**src/rtl/as_tx_arb.sv**
```systemverilog
// Round-robin arbiter sharing one UART transmitter among NREQ requesters.
// Define AS_TX_ARB_WDOG_EN to enable the WAIT-state watchdog abort (err_o).
package as_pack;
    parameter int unsigned uart_width = 8;
endpackage

module as_tx_arb
    import as_pack::*;
#(
    parameter int unsigned NREQ     = 4,
    parameter int unsigned WDOG_CYC = 2000000
) (
    input  logic                       clk_i,
    input  logic                       rst_ni,
    input  logic [NREQ-1:0]            req_i,
    input  logic [NREQ*uart_width-1:0] data_i,
    output logic [NREQ-1:0]            gnt_o,
    output logic                       busy_o,
    output logic                       tx_start_o,
    output logic [uart_width-1:0]      tx_data_o,
    input  logic                       tx_rdy_i,
    output logic                       err_o
);
    localparam int unsigned IdxW = $clog2(NREQ);

    if (NREQ < 2 || NREQ > 8 || WDOG_CYC == 0) begin : g_bad_param
        $error("as_tx_arb: NREQ must be 2..8 and WDOG_CYC nonzero");
    end

    typedef enum logic [1:0] {StIdle, StSend, StWait} state_e;

    state_e                state_q, state_d;
    logic [IdxW-1:0]       last_q, last_d;
    logic [IdxW-1:0]       win_q, win_d;
    logic [uart_width-1:0] data_q, data_d;
    logic [IdxW-1:0]       pick;
    logic                  found;
    logic [31:0]           cand;
    logic                  wdog_hit;
    logic [uart_width-1:0] bytes_w [NREQ];

    for (genvar n = 0; n < NREQ; n++) begin : g_bytes
        assign bytes_w[n] = data_i[n*uart_width +: uart_width];
    end

    // Search last+1, last+2, ... with wrap; the first active requester wins.
    always_comb begin
        pick  = last_q;
        found = 1'b0;
        cand  = '0;
        for (int unsigned k = 1; k <= NREQ; k++) begin
            cand = 32'(last_q) + k;
            if (cand >= NREQ) begin
                cand = cand - NREQ;
            end
            if (!found && req_i[cand[IdxW-1:0]]) begin
                found = 1'b1;
                pick  = cand[IdxW-1:0];
            end
        end
    end

    always_comb begin
        state_d = state_q;
        last_d  = last_q;
        win_d   = win_q;
        data_d  = data_q;
        unique case (state_q)
            StIdle: begin
                if (found) begin
                    state_d = StSend;
                    win_d   = pick;
                    data_d  = bytes_w[pick];
                end
            end
            StSend: begin
                state_d = StWait;
                last_d  = win_q;
            end
            StWait: begin
                if (tx_rdy_i || wdog_hit) begin
                    state_d = StIdle;
                end
            end
            default: state_d = StIdle;
        endcase
    end

    always_ff @(posedge clk_i or negedge rst_ni) begin
        if (!rst_ni) begin
            state_q <= StIdle;
            last_q  <= IdxW'(NREQ - 1);
            win_q   <= '0;
            data_q  <= '0;
        end else begin
            state_q <= state_d;
            last_q  <= last_d;
            win_q   <= win_d;
            data_q  <= data_d;
        end
    end

`ifdef AS_TX_ARB_WDOG_EN
    localparam int unsigned CntW = $clog2(WDOG_CYC + 1);

    logic [CntW-1:0] wdog_q, wdog_d;
    logic            err_q;

    // wdog_q counts completed WAIT cycles; the limit hits during the last allowed one.
    assign wdog_hit = (wdog_q == CntW'(WDOG_CYC - 1));

    always_comb begin
        wdog_d = wdog_q;
        if (state_q == StSend) begin
            wdog_d = '0;
        end else if (state_q == StWait) begin
            wdog_d = wdog_q + 1'b1;
        end
    end

    always_ff @(posedge clk_i or negedge rst_ni) begin
        if (!rst_ni) begin
            wdog_q <= '0;
            err_q  <= 1'b0;
        end else begin
            wdog_q <= wdog_d;
            err_q  <= (state_q == StWait) && !tx_rdy_i && wdog_hit;
        end
    end

    assign err_o = err_q;
`else
    assign wdog_hit = 1'b0;
    assign err_o    = 1'b0;
`endif

    assign busy_o     = (state_q != StIdle);
    assign tx_start_o = (state_q == StSend);
    assign gnt_o      = (state_q == StSend) ? (NREQ'(1) << win_q) : '0;
    assign tx_data_o  = data_q;

endmodule

```
**config.mk**
```make
export PLATFORM = asap7
export DESIGN_NAME = as_tx_arb
export DESIGN_NICKNAME = d
export VERILOG_FILES = /design/src/rtl/as_tx_arb.sv
export SDC_FILE = /design/constraint.sdc
export NUM_CORES = 1
export LEC_CHECK = 0
export BUFFER_PORTS_ARGS = -buffer_cell BUFx2_ASAP7_75t_R
export CAP_MARGIN = 20
export CORE_UTILIZATION = 45
export CORNER = TC
export DETAILED_ROUTE_END_ITERATION = 6
export PLACE_DENSITY = 0.77
export SETUP_SLACK_MARGIN = 15.0
export SYNTH_ARGS = -nofsm -noshare
export SYNTH_HDL_FRONTEND = slang
export SYNTH_SLANG_ARGS = --single-unit
```
**constraint.sdc**
```tcl
# times in ps, capacitances in fF
create_clock -name clk_i -period 300 [get_ports clk_i]
set_input_delay 90 -clock clk_i [delete_from_list [all_inputs] [get_ports clk_i]]
set_output_delay 90 -clock clk_i [all_outputs]
set_load 1 [all_outputs]
```
==> out/metrics.csv, run 1 <==
metric;value;unit
synth_top_area_cell;DFFASRHQNx1;
start_util;47.69;%
maxCapViolations;0;
finalCriticalPeriod;288.9;ps
cts_tree;done;
vias;1277;
finalSetupViolCount;0;
clock-root-buffer;BUFx2;
antennaDiodeCount;0;
finalNonFillerCells;229;
grt_pass1_wl;539;microns
clk_path_buf_depth;2;
dieArea;58.81;sq um
path_class;reg2out;
fin_area;20.76;sq um
worst_ep_required_time;210;ps
clk_latency;41;ps
max_slew_margin;79.92;%
setup_slack;11.09;ps
ys_top_cells_by_area;DFFASRHQNx1 37%, AND2x2 11%, AO21x1 7.9%;
clk_pin_slew;24;ps
cts_made_buffers;3;
grt_setup_unrepaired;yes;
ys.flop_type;DFFASRHQNx1;
drtPass1Iterations;3;
pin_count;54;
grt_start_max_net_pins;18;
synthesis.instances;114;
place_inst;218;
whs;47.78;ps
rows;20;
grt_util_all_layers;7.161;%
cts_hold_buf;0;
ys_ff_latch;14;
power.internal;0.2565;mW
pwr-share-comb;66.1;%
postPlaceCellArea;19.71;sq um
clkPwrFrac;6.4;%
multi_input_comb_area;7.742;sq um
power;0.4171;mW
grt-ovfl-total;0;
grt_pass1_vias;1298;
syn-cell-area;14.46;sq um
core_area;30.33;sq um
finalHoldViolCount;0;
worstReg2RegStart;last_q[0]$_DFFE_PN1P_;
port_buffers;52;
drt-total-wl;331;microns
synth.distinct_cells;24;
swShare;38.51;%
ant_nets;0;
ff_latch_area;5.307;sq um
final_net_count;230;
tightest_slew;64.26;ps
die_y;7.669;microns
crit_path_start;state_q[0]$_DFFE_PN0P_;
fin_skew;2.770;ps
fin_setup_tns;0;ps
power_per_cell_area;20090;mW/mm^2
synth_commonest_cells;19 x AND2x2, 18 x INVx1, 14 x DFFASRHQNx1;
top_layer;M5;
status;complete, no violations;
fin_crit_sh;96.30;%
synth_top_area_share;36.69;%
gp_congestion;0.4915;
leakage;14.99;nW
dp_slack;-3.226;ps
wl_m3;157;microns
wl_m4;38;microns
ys_seq_area_share;36.69;%
area_delta_synth_final;43.55;%
p_sw;0.1606;mW
viasPerCell;5.576;
async_flop_share;100.0;%
seqPwrFrac;27.5;%
ys_warn_count;1;
final_core_util;68.46;%
final_max_slew_viol_count;0;
drive_gt1_share;53.44;%
start_kind;register;
clock_sinks;14;
clock.fmax;3461;MHz
m2_length;105;microns
ir_drop;0.009946;V
post_drt_wl_per_cell;1.445;microns
drtIter0Drc;18;
cp.arrival;199;ps
critPathMaxFanout;4;
avgSynthCellArea;0.1269;sq um
dieWidth;7.669;microns
drc_errors;0;
hold_path.class;in2async;
end_kind;output pin;
dp_hpwl;272.7;microns
post-synth-top-count-cell;AND2x2;
cts_max_level;1;
fillers;178;
-- final cells by class --
class | instances | share of cell area, %
Multi-Input combinational cell | 76 | 37.29
Clock buffer | 3 | 1.053
Sequential cell | 14 | 25.56
Timing Repair Buffer | 63 | 23.38
Tie cell | 15 | 3.160
Tap cell | 40 | 5.618
Inverter | 18 | 3.933
-- sequential cells by signal, indices dropped and copies added, names as in the netlist --
| name | cells |
|---|---|
| state_q | 2 |
| win_q | 2 |
| tx_data_o | 8 |
| last_q | 2 |
-- path summary, 6_finish.rpt --
kind / end / slack, ps / depth (start not counted)
worst max-delay path: gnt_o[1] / 11 / 5
worst min-delay path: win_q[1]$_DFFE_PN0P_ / 48 / 1
worst max register to register: tx_data_o[1]$_DFFE_PN0P_ / 36 / 6
worst min register to register: win_q[1]$_DFFE_PN0P_ / 68 / 1
max in group asynchronous: last_q[0]$_DFFE_PN1P_ / 212 / 1
min in group clk_i: state_q[1]$_DFFE_PN0P_ / 67 / 3
-- cell families (layout without fill, tap and decap cells) --
kind of cell,count (synthesis),after routing,synth area share [%]
AND/OR/NAND/NOR,40,40,25.10
flip-flops,14,14,36.69
AO/OA/AOI/OAI,36,36,28.02
other,2,15,0.6048
buffers and inverters,22,84,9.577
-- power groups by stage --
stage	logic, mW	registers (mW)	clock network, mW
after CTS	0.265	0.116	0.0268
after floorplan	0.203	0.116	0
final	0.276	0.115	0.0268
after detailed placement	0.247	0.119	0
after global routing	0.290	0.116	0.0288
after global placement	0.243	0.119	0
-- layout by cell type, fill, tap and decap left out --
cell	Yosys	routed
DFFASRHQNx1	14	14
OA21x2	8	8
BUFx6f	1	1
AND2x2	19	19
AO21x1	13	13
INVx1	18	16
AOI221x1	1	1
OA211x2	2	2
NOR2x1	5	5
AO221x2	1	1
NAND2x2	0	1
BUFx2	1	52
AND3x1	4	4
NAND2x1	6	5
INVx2	0	2
TIEHIx1	1	14
AO221x1	7	7
OR4x1	1	1
BUFx3	0	13
OR3x1	3	3
AND2x4	2	2
OAI21x1	1	1
TIELOx1	1	1
AO22x1	1	1
AOI21x1	2	2
-- routing by layer --
layer  vias to the layer above  track usage [%]
M2                         650            13.57
M1                         519                -
M6                           0                0
M3                          79            13.99
M4                          29            3.392
M5                           0            4.401
M7                           -                0
-- timing repair --
action | in CTS | in global routing
resized for setup | 6 | 0
setup buffers | 4 | 4
setup endpoints to repair | 5 | 11
pin swaps | 1 | 1
-- worst max-delay path, cell delays in order (launching register included) --
cell	delay, ps
DFFASRHQNx1	68
INVx2	18
NAND2x2	13
INVx2	13
AND3x1	26
BUFx3	19
Power figures use the tool's default switching activity.
==> run 2: changes to the inputs <==
--- a/config.mk
+++ b/config.mk
@@ -10,6 +10,7 @@
 export CORE_UTILIZATION = 45
 export CORNER = TC
 export DETAILED_ROUTE_END_ITERATION = 6
+export MAX_ROUTING_LAYER = M5
 export PLACE_DENSITY = 0.77
 export SETUP_SLACK_MARGIN = 15.0
 export SYNTH_ARGS = -nofsm -noshare
==> run 2 against run 1 <==
  * Sequential share of layout area shrank 0.13 points
  * Non-clock buffer count grew 1
  * Largest power group unchanged
  * Clock skew shrank 0.42 ps
  * Setup slack gained 0.17 ps
  * Die area is the same
  * Worst hold slack lost 0.53 ps
==> out/metrics.csv, run 2 (synthesis results as in run 1) <==
metric;value;unit
status;complete, no violations;
dieArea;58.81;sq um
fin_crit_sh;96.25;%
pin_count;54;
cts_tree;done;
gp_congestion;0.5458;
grt_pass1_vias;1336;
max_slew_margin;80.35;%
rows;20;
antennaDiodeCount;0;
worstReg2RegStart;last_q[0]$_DFFE_PN1P_;
dp_hpwl;272.6;microns
end_kind;output pin;
core_area;30.33;sq um
r2r_setup_slack;32;ps
clk_latency;42;ps
die_y;7.669;microns
fin_skew;2.346;ps
drtPass1Iterations;2;
start_util;47.69;%
critPathMaxFanout;4;
worst_ep_required_time;210;ps
grt_util_all_layers;9.622;%
clock-root-buffer;BUFx2;
grt_setup_unrepaired;yes;
final_max_slew_viol_count;0;
grt_pass1_wl;551;microns
r2r_cells;6;
final_net_count;231;
path_class;reg2out;
power_per_cell_area;20250;mW/mm^2
clk_pin_slew;24;ps
grt-ovfl-total;0;
finalCriticalPeriod;288.7;ps
dp_slack;-2.974;ps
postPlaceCellArea;19.71;sq um
drt-total-wl;341;microns
leakage;15.15;nW
finalSetupViolCount;0;
fillers;172;
setup_slack;11.26;ps
rr_endpoint;tx_data_o[6]$_DFFE_PN0P_;
maxCapViolations;0;
viasPerCell;5.687;
multi_input_comb_area;7.742;sq um
hold_path.class;in2async;
tightest_slew;62.88;ps
cts_made_buffers;3;
drive_gt1_share;53.68;%
drc_errors;0;
ir_drop;0.009712;V
clock_sinks;14;
ant_nets;0;
most-common-layout-cells;51 x BUFx2, 19 x AND2x2, 16 x INVx1, 15 x BUFx3;
drtIter0Drc;5;
dieWidth;7.669;microns
grt_start_max_net_pins;18;
finalHoldViolCount;0;
vias;1308;
fin_area;20.86;sq um
largest_reg_flops;8;
port_buffers;52;
cp.arrival;199;ps
post_drt_wl_per_cell;1.483;microns
cts_max_level;1;
final_common_cell;BUFx2;
area_delta_synth_final;44.26;%
clk_path_buf_depth;2;
ff_latch_area;5.307;sq um
start_kind;register;
clock.fmax;3463;MHz
## run 2: routing by layer
metal	track usage (%)	up-vias	wire (microns)
M6	-	0	0
M4	2.120	31	28
M1	-	521	-
M7	-	-	0
M5	5.051	0	32
M2	14.66	666	119
M3	14.52	90	161
## run 2: power by group
| part | switching, mW | internal [mW] |
|---|---|---|
| clock | 0.0167 | 0.0104 |
| sequential | 0.0204 | 0.0949 |
| combinational | 0.126 | 0.154 |
## run 2: critical path, stage by stage (launching register included)
cell,delay [ps]
DFFASRHQNx1,68
INVx2,18
NAND2x2,13
INVx2,12
AND3x1,26
BUFx3,19
## run 2: per-stage QoR
step / power [mW] / util (%) / setup TNS [ps] / instances / hold slack (ps)
finish: 0.4225 / 68.80 / 0 / 230 / 47.25
floorplan: 0.3196 / - / 0 / 127 / 63.33
detailed placement: 0.3661 / 65.00 / -5.280 / 218 / 69.38
global route: 0.4391 / 68.80 / 0 / 230 / 47.12
CTS: 0.4088 / 67.36 / 0 / 225 / 47.50
global placement: 0.3621 / 65.00 / 0 / 218 / 67.00
## run 2: what timing repair did
| action | 4_1_cts | 5_1_grt |
|---|---|---|
| setup buffers | 4 | 5 |
| gates cloned | 0 | 0 |
| hold buffers | 0 | 0 |
| endpoints found under the hold margin | 0 | 0 |
| pin swaps | 2 | 1 |
| endpoints found under the setup margin | 5 | 7 |
| resized for setup | 7 | 0 |
## run 2: final cells by class
cell class / count / area share, %
Timing Repair Buffer: 64 / 23.76
Inverter: 18 / 3.913
Sequential cell: 14 / 25.44
Clock buffer: 3 / 1.048
Multi-Input combinational cell: 76 / 37.11
Tie cell: 15 / 3.145
Tap cell: 40 / 5.590
## run 2: how the worst max path moves through the flow
| stage | from | endpoint | slack, ps | cells after the start |
|---|---|---|---|---|
| finish | state_q[0]$_DFFE_PN0P_ | gnt_o[1] | 11 | 5 |
| global route | state_q[0]$_DFFE_PN0P_ | gnt_o[1] | 2 | 5 |
| CTS | state_q[0]$_DFFE_PN0P_ | gnt_o[1] | 11 | 5 |
| detailed placement | req_i[1] | tx_data_o[7]$_DFFE_PN0P_ | -3 | 7 |
| global placement | req_i[1] | tx_data_o[7]$_DFFE_PN0P_ | 0.1 | 7 |
| floorplan | req_i[1] | tx_data_o[7]$_DFFE_PN0P_ | 25 | 7 |
==> run 3: changes to the inputs <==
--- a/config.mk
+++ b/config.mk
@@ -5,13 +5,14 @@
 export SDC_FILE = /design/constraint.sdc
 export NUM_CORES = 1
 export LEC_CHECK = 0
+export ABC_AREA = 1
 export BUFFER_PORTS_ARGS = -buffer_cell BUFx2_ASAP7_75t_R
 export CAP_MARGIN = 20
 export CORE_UTILIZATION = 45
 export CORNER = TC
 export DETAILED_ROUTE_END_ITERATION = 6
 export MAX_ROUTING_LAYER = M5
-export PLACE_DENSITY = 0.77
+export PLACE_DENSITY_LB_ADDON = 0.25
 export SETUP_SLACK_MARGIN = 15.0
 export SYNTH_ARGS = -nofsm -noshare
 export SYNTH_HDL_FRONTEND = slang
==> run 3 against run 2 <==
  * The flow now finishes with violations (negative setup slack)
  * Worst hold slack worse by 0.78 ps
  * Clock-buffer cell count grew 1
  * Clock skew grew 0.83 ps
  * Sequential cell count stayed put
  * Register-to-register slack worse by 50 ps
  * Highest routed layer unchanged
  * Critical path depth is 7 higher
  * Largest cell class unchanged
  * Sequential share of layout area shrank 7.3 points
==> out/metrics.csv, run 3 <==
metric;value;unit
status;finished with violations;
failed_checks;negative setup slack;
ys_top_cells_by_area;DFFASRHQNx1 25%, OAI21x1 16%, AOI21x1 9.5%;
clock_sinks;14;
port_buffers;52;
clock.fmax;3147;MHz
drtIter0Drc;13;
dp_slack;-42.61;ps
cpLargestDelayFamily;buffers and inverters;
final_max_slew_viol_count;0;
grt_start_max_net_pins;15;
vias;1723;
grt_setup_unrepaired;yes;
fin_skew;3.176;ps
rr_endpoint;tx_data_o[7]$_DFFE_PN0P_;
fillers;254;
post_drt_wl_per_cell;1.323;microns
cp.arrival;344;ps
critPathMaxFanout;6;
most-common-layout-cells;52 x BUFx2, 28 x OAI21x1, 25 x INVx1, 20 x BUFx3, 17 x AOI21x1;
maxCapViolations;0;
worst_path_max_delay_cell;DFFASRHQNx1;
clk_pin_slew;27;ps
drtPass1Iterations;4;
drive_gt1_share;47.33;%
grt-ovfl-total;0;
max_slew_margin;78.77;%
path_class;reg2reg;
gp_congestion;0.5377;
ys_seq_area_share;25.47;%
end_kind;register;
fin_area;29.19;sq um
crit_buf_inv;4;
cts_max_level;1;
worst_ep_required_time;326;ps
postPlaceCellArea;27.92;sq um
grt_util_all_layers;9.041;%
crit_path_cell_trace;BUFx6f -> INVx6 -> NAND2x2 -> AOI21x1 -> NOR2x1 -> BUFx3 -> AOI211x1 -> NOR2x2 -> BUFx6f -> OAI21x1 -> NAND2x1 -> NAND2x2;
synth_commonest_cells;28 x OAI21x1, 27 x INVx1, 20 x NAND2x1;
ant_nets;0;
setup_slack;-17.77;ps
r2r_setup_slack;-18;ps
largest_reg_flops;8;
grt_pass1_vias;1699;
area_delta_synth_final;40.10;%
syn-cell-area;20.84;sq um
clock-root-buffer;BUFx2;
final_net_count;302;
start_util;47.63;%
synth_top_area_share;25.47;%
clk_latency;43;ps
ys.flop_type;DFFASRHQNx1;
final_common_cell;BUFx2;
core_area;43.74;sq um
die_y;8.804;microns
cts_made_buffers;3;
clk_path_buf_depth;2;
pin_count;54;
async_flop_share;100.0;%
drt-total-wl;410;microns
synth_top_area_cell;DFFASRHQNx1;
drc_errors;0;
cts_hold_buf;0;
whs;46.47;ps
r2r_cells;12;
fin_crit_sh;105.9;%
finalCriticalPeriod;317.8;ps
synthesis.instances;176;
dp_hpwl;355.9;microns
cts_tree;done;
cpPeakStageDelay;69;ps
dieWidth;8.804;microns
worstReg2RegStart;last_q[0]$_DFFE_PN1P_;
rows;24;
viasPerCell;5.558;
grt_pass1_wl;708;microns
post-synth-top-count-cell;OAI21x1;
ys_ff_latch;14;
start_kind;register;
finalSetupViolCount;10;
dieArea;77.51;sq um
synth.distinct_cells;24;
hold_path.class;in2async;
finalHoldViolCount;0;
avgSynthCellArea;0.1184;sq um
antennaDiodeCount;0;
ys_warn_count;1;
tightest_slew;67.93;ps
## run 3: kinds of logic (layout without fill, tap and decap cells)
family / count (synthesis) / after routing / synth area share, %
AO/OA/AOI/OAI: 56 / 56 / 30.93
XOR/XNOR: 2 / 2 / 1.610
buffers and inverters: 36 / 109 / 10.99
flip-flops: 14 / 14 / 25.47
other: 2 / 15 / 0.4199
AND/OR/NAND/NOR: 66 / 66 / 30.58
## run 3: worst register-to-register path: stages (launching register included)
cell and delay [ps]:
DFFASRHQNx1 69, BUFx6f 29, INVx6 13, NAND2x2 10
AOI21x1 15, NOR2x1 19, BUFx3 26, AOI211x1 28
NOR2x2 23, BUFx6f 26, OAI21x1 16, NAND2x1 14
NAND2x2 13
## run 3: per-layer routing
metal  global-route usage [%]  wire length, microns  vias to the layer above
M1                          -                     -                      710
M2                      14.11                   153                      883
M3                      14.47                   197                       95
M4                      2.252                    32                       35
M5                      2.806                    26                        0
M6                          -                     0                        0
M7                          -                     0                        -
## run 3: area by class of cell
cell class,count,area [sq um],share of cell area (%)
repair buffers,76,6.342,21.73
inverters,29,1.414,4.845
multi-input cells,124,13.68,46.85
clock buffers,4,0.3937,1.349
flip-flops and latches,14,5.307,18.18
tie cells,15,0.6561,2.248
well taps,48,1.400,4.795
## run 3: what timing repair did
item	4_1_cts	5_1_grt
resized for setup	11	5
pin swaps	2	7
endpoints found under the setup margin	15	14
gates cloned	1	0
setup buffers	2	1
## run 3: how the worst max path moves through the flow
stage                                startpoint                        to  slack, ps  cells past startpoint
final                     last_q[0]$_DFFE_PN1P_  tx_data_o[7]$_DFFE_PN0P_        -18                     12
after global routing      last_q[0]$_DFFE_PN1P_  tx_data_o[7]$_DFFE_PN0P_        -32                     12
after CTS                 last_q[0]$_DFFE_PN1P_  tx_data_o[7]$_DFFE_PN0P_        -18                     12
after detailed placement               req_i[0]  tx_data_o[1]$_DFFE_PN0P_        -43                     13
after global placement                 req_i[0]  tx_data_o[3]$_DFFE_PN0P_        -35                     13
after floorplan           last_q[0]$_DFFE_PN1P_  tx_data_o[5]$_DFFE_PN0P_        -37                     10
## run 3: per-stage QoR
step | util, % | std cells | TNS, ps
3_5_place_dp | 63.83 | 302 | -354.3
4_1_cts | 66.37 | 309 | -135.3
3_3_place_gp | 63.83 | 302 | -304.4
2_1_floorplan | - | 189 | -220.6
6_report | 66.73 | 310 | -130.7
5_1_grt | 66.73 | 310 | -261.6
Power of run 3 is not shown: default switching activity piles up to over one toggle a cycle in this logic, so the estimate is an artifact.
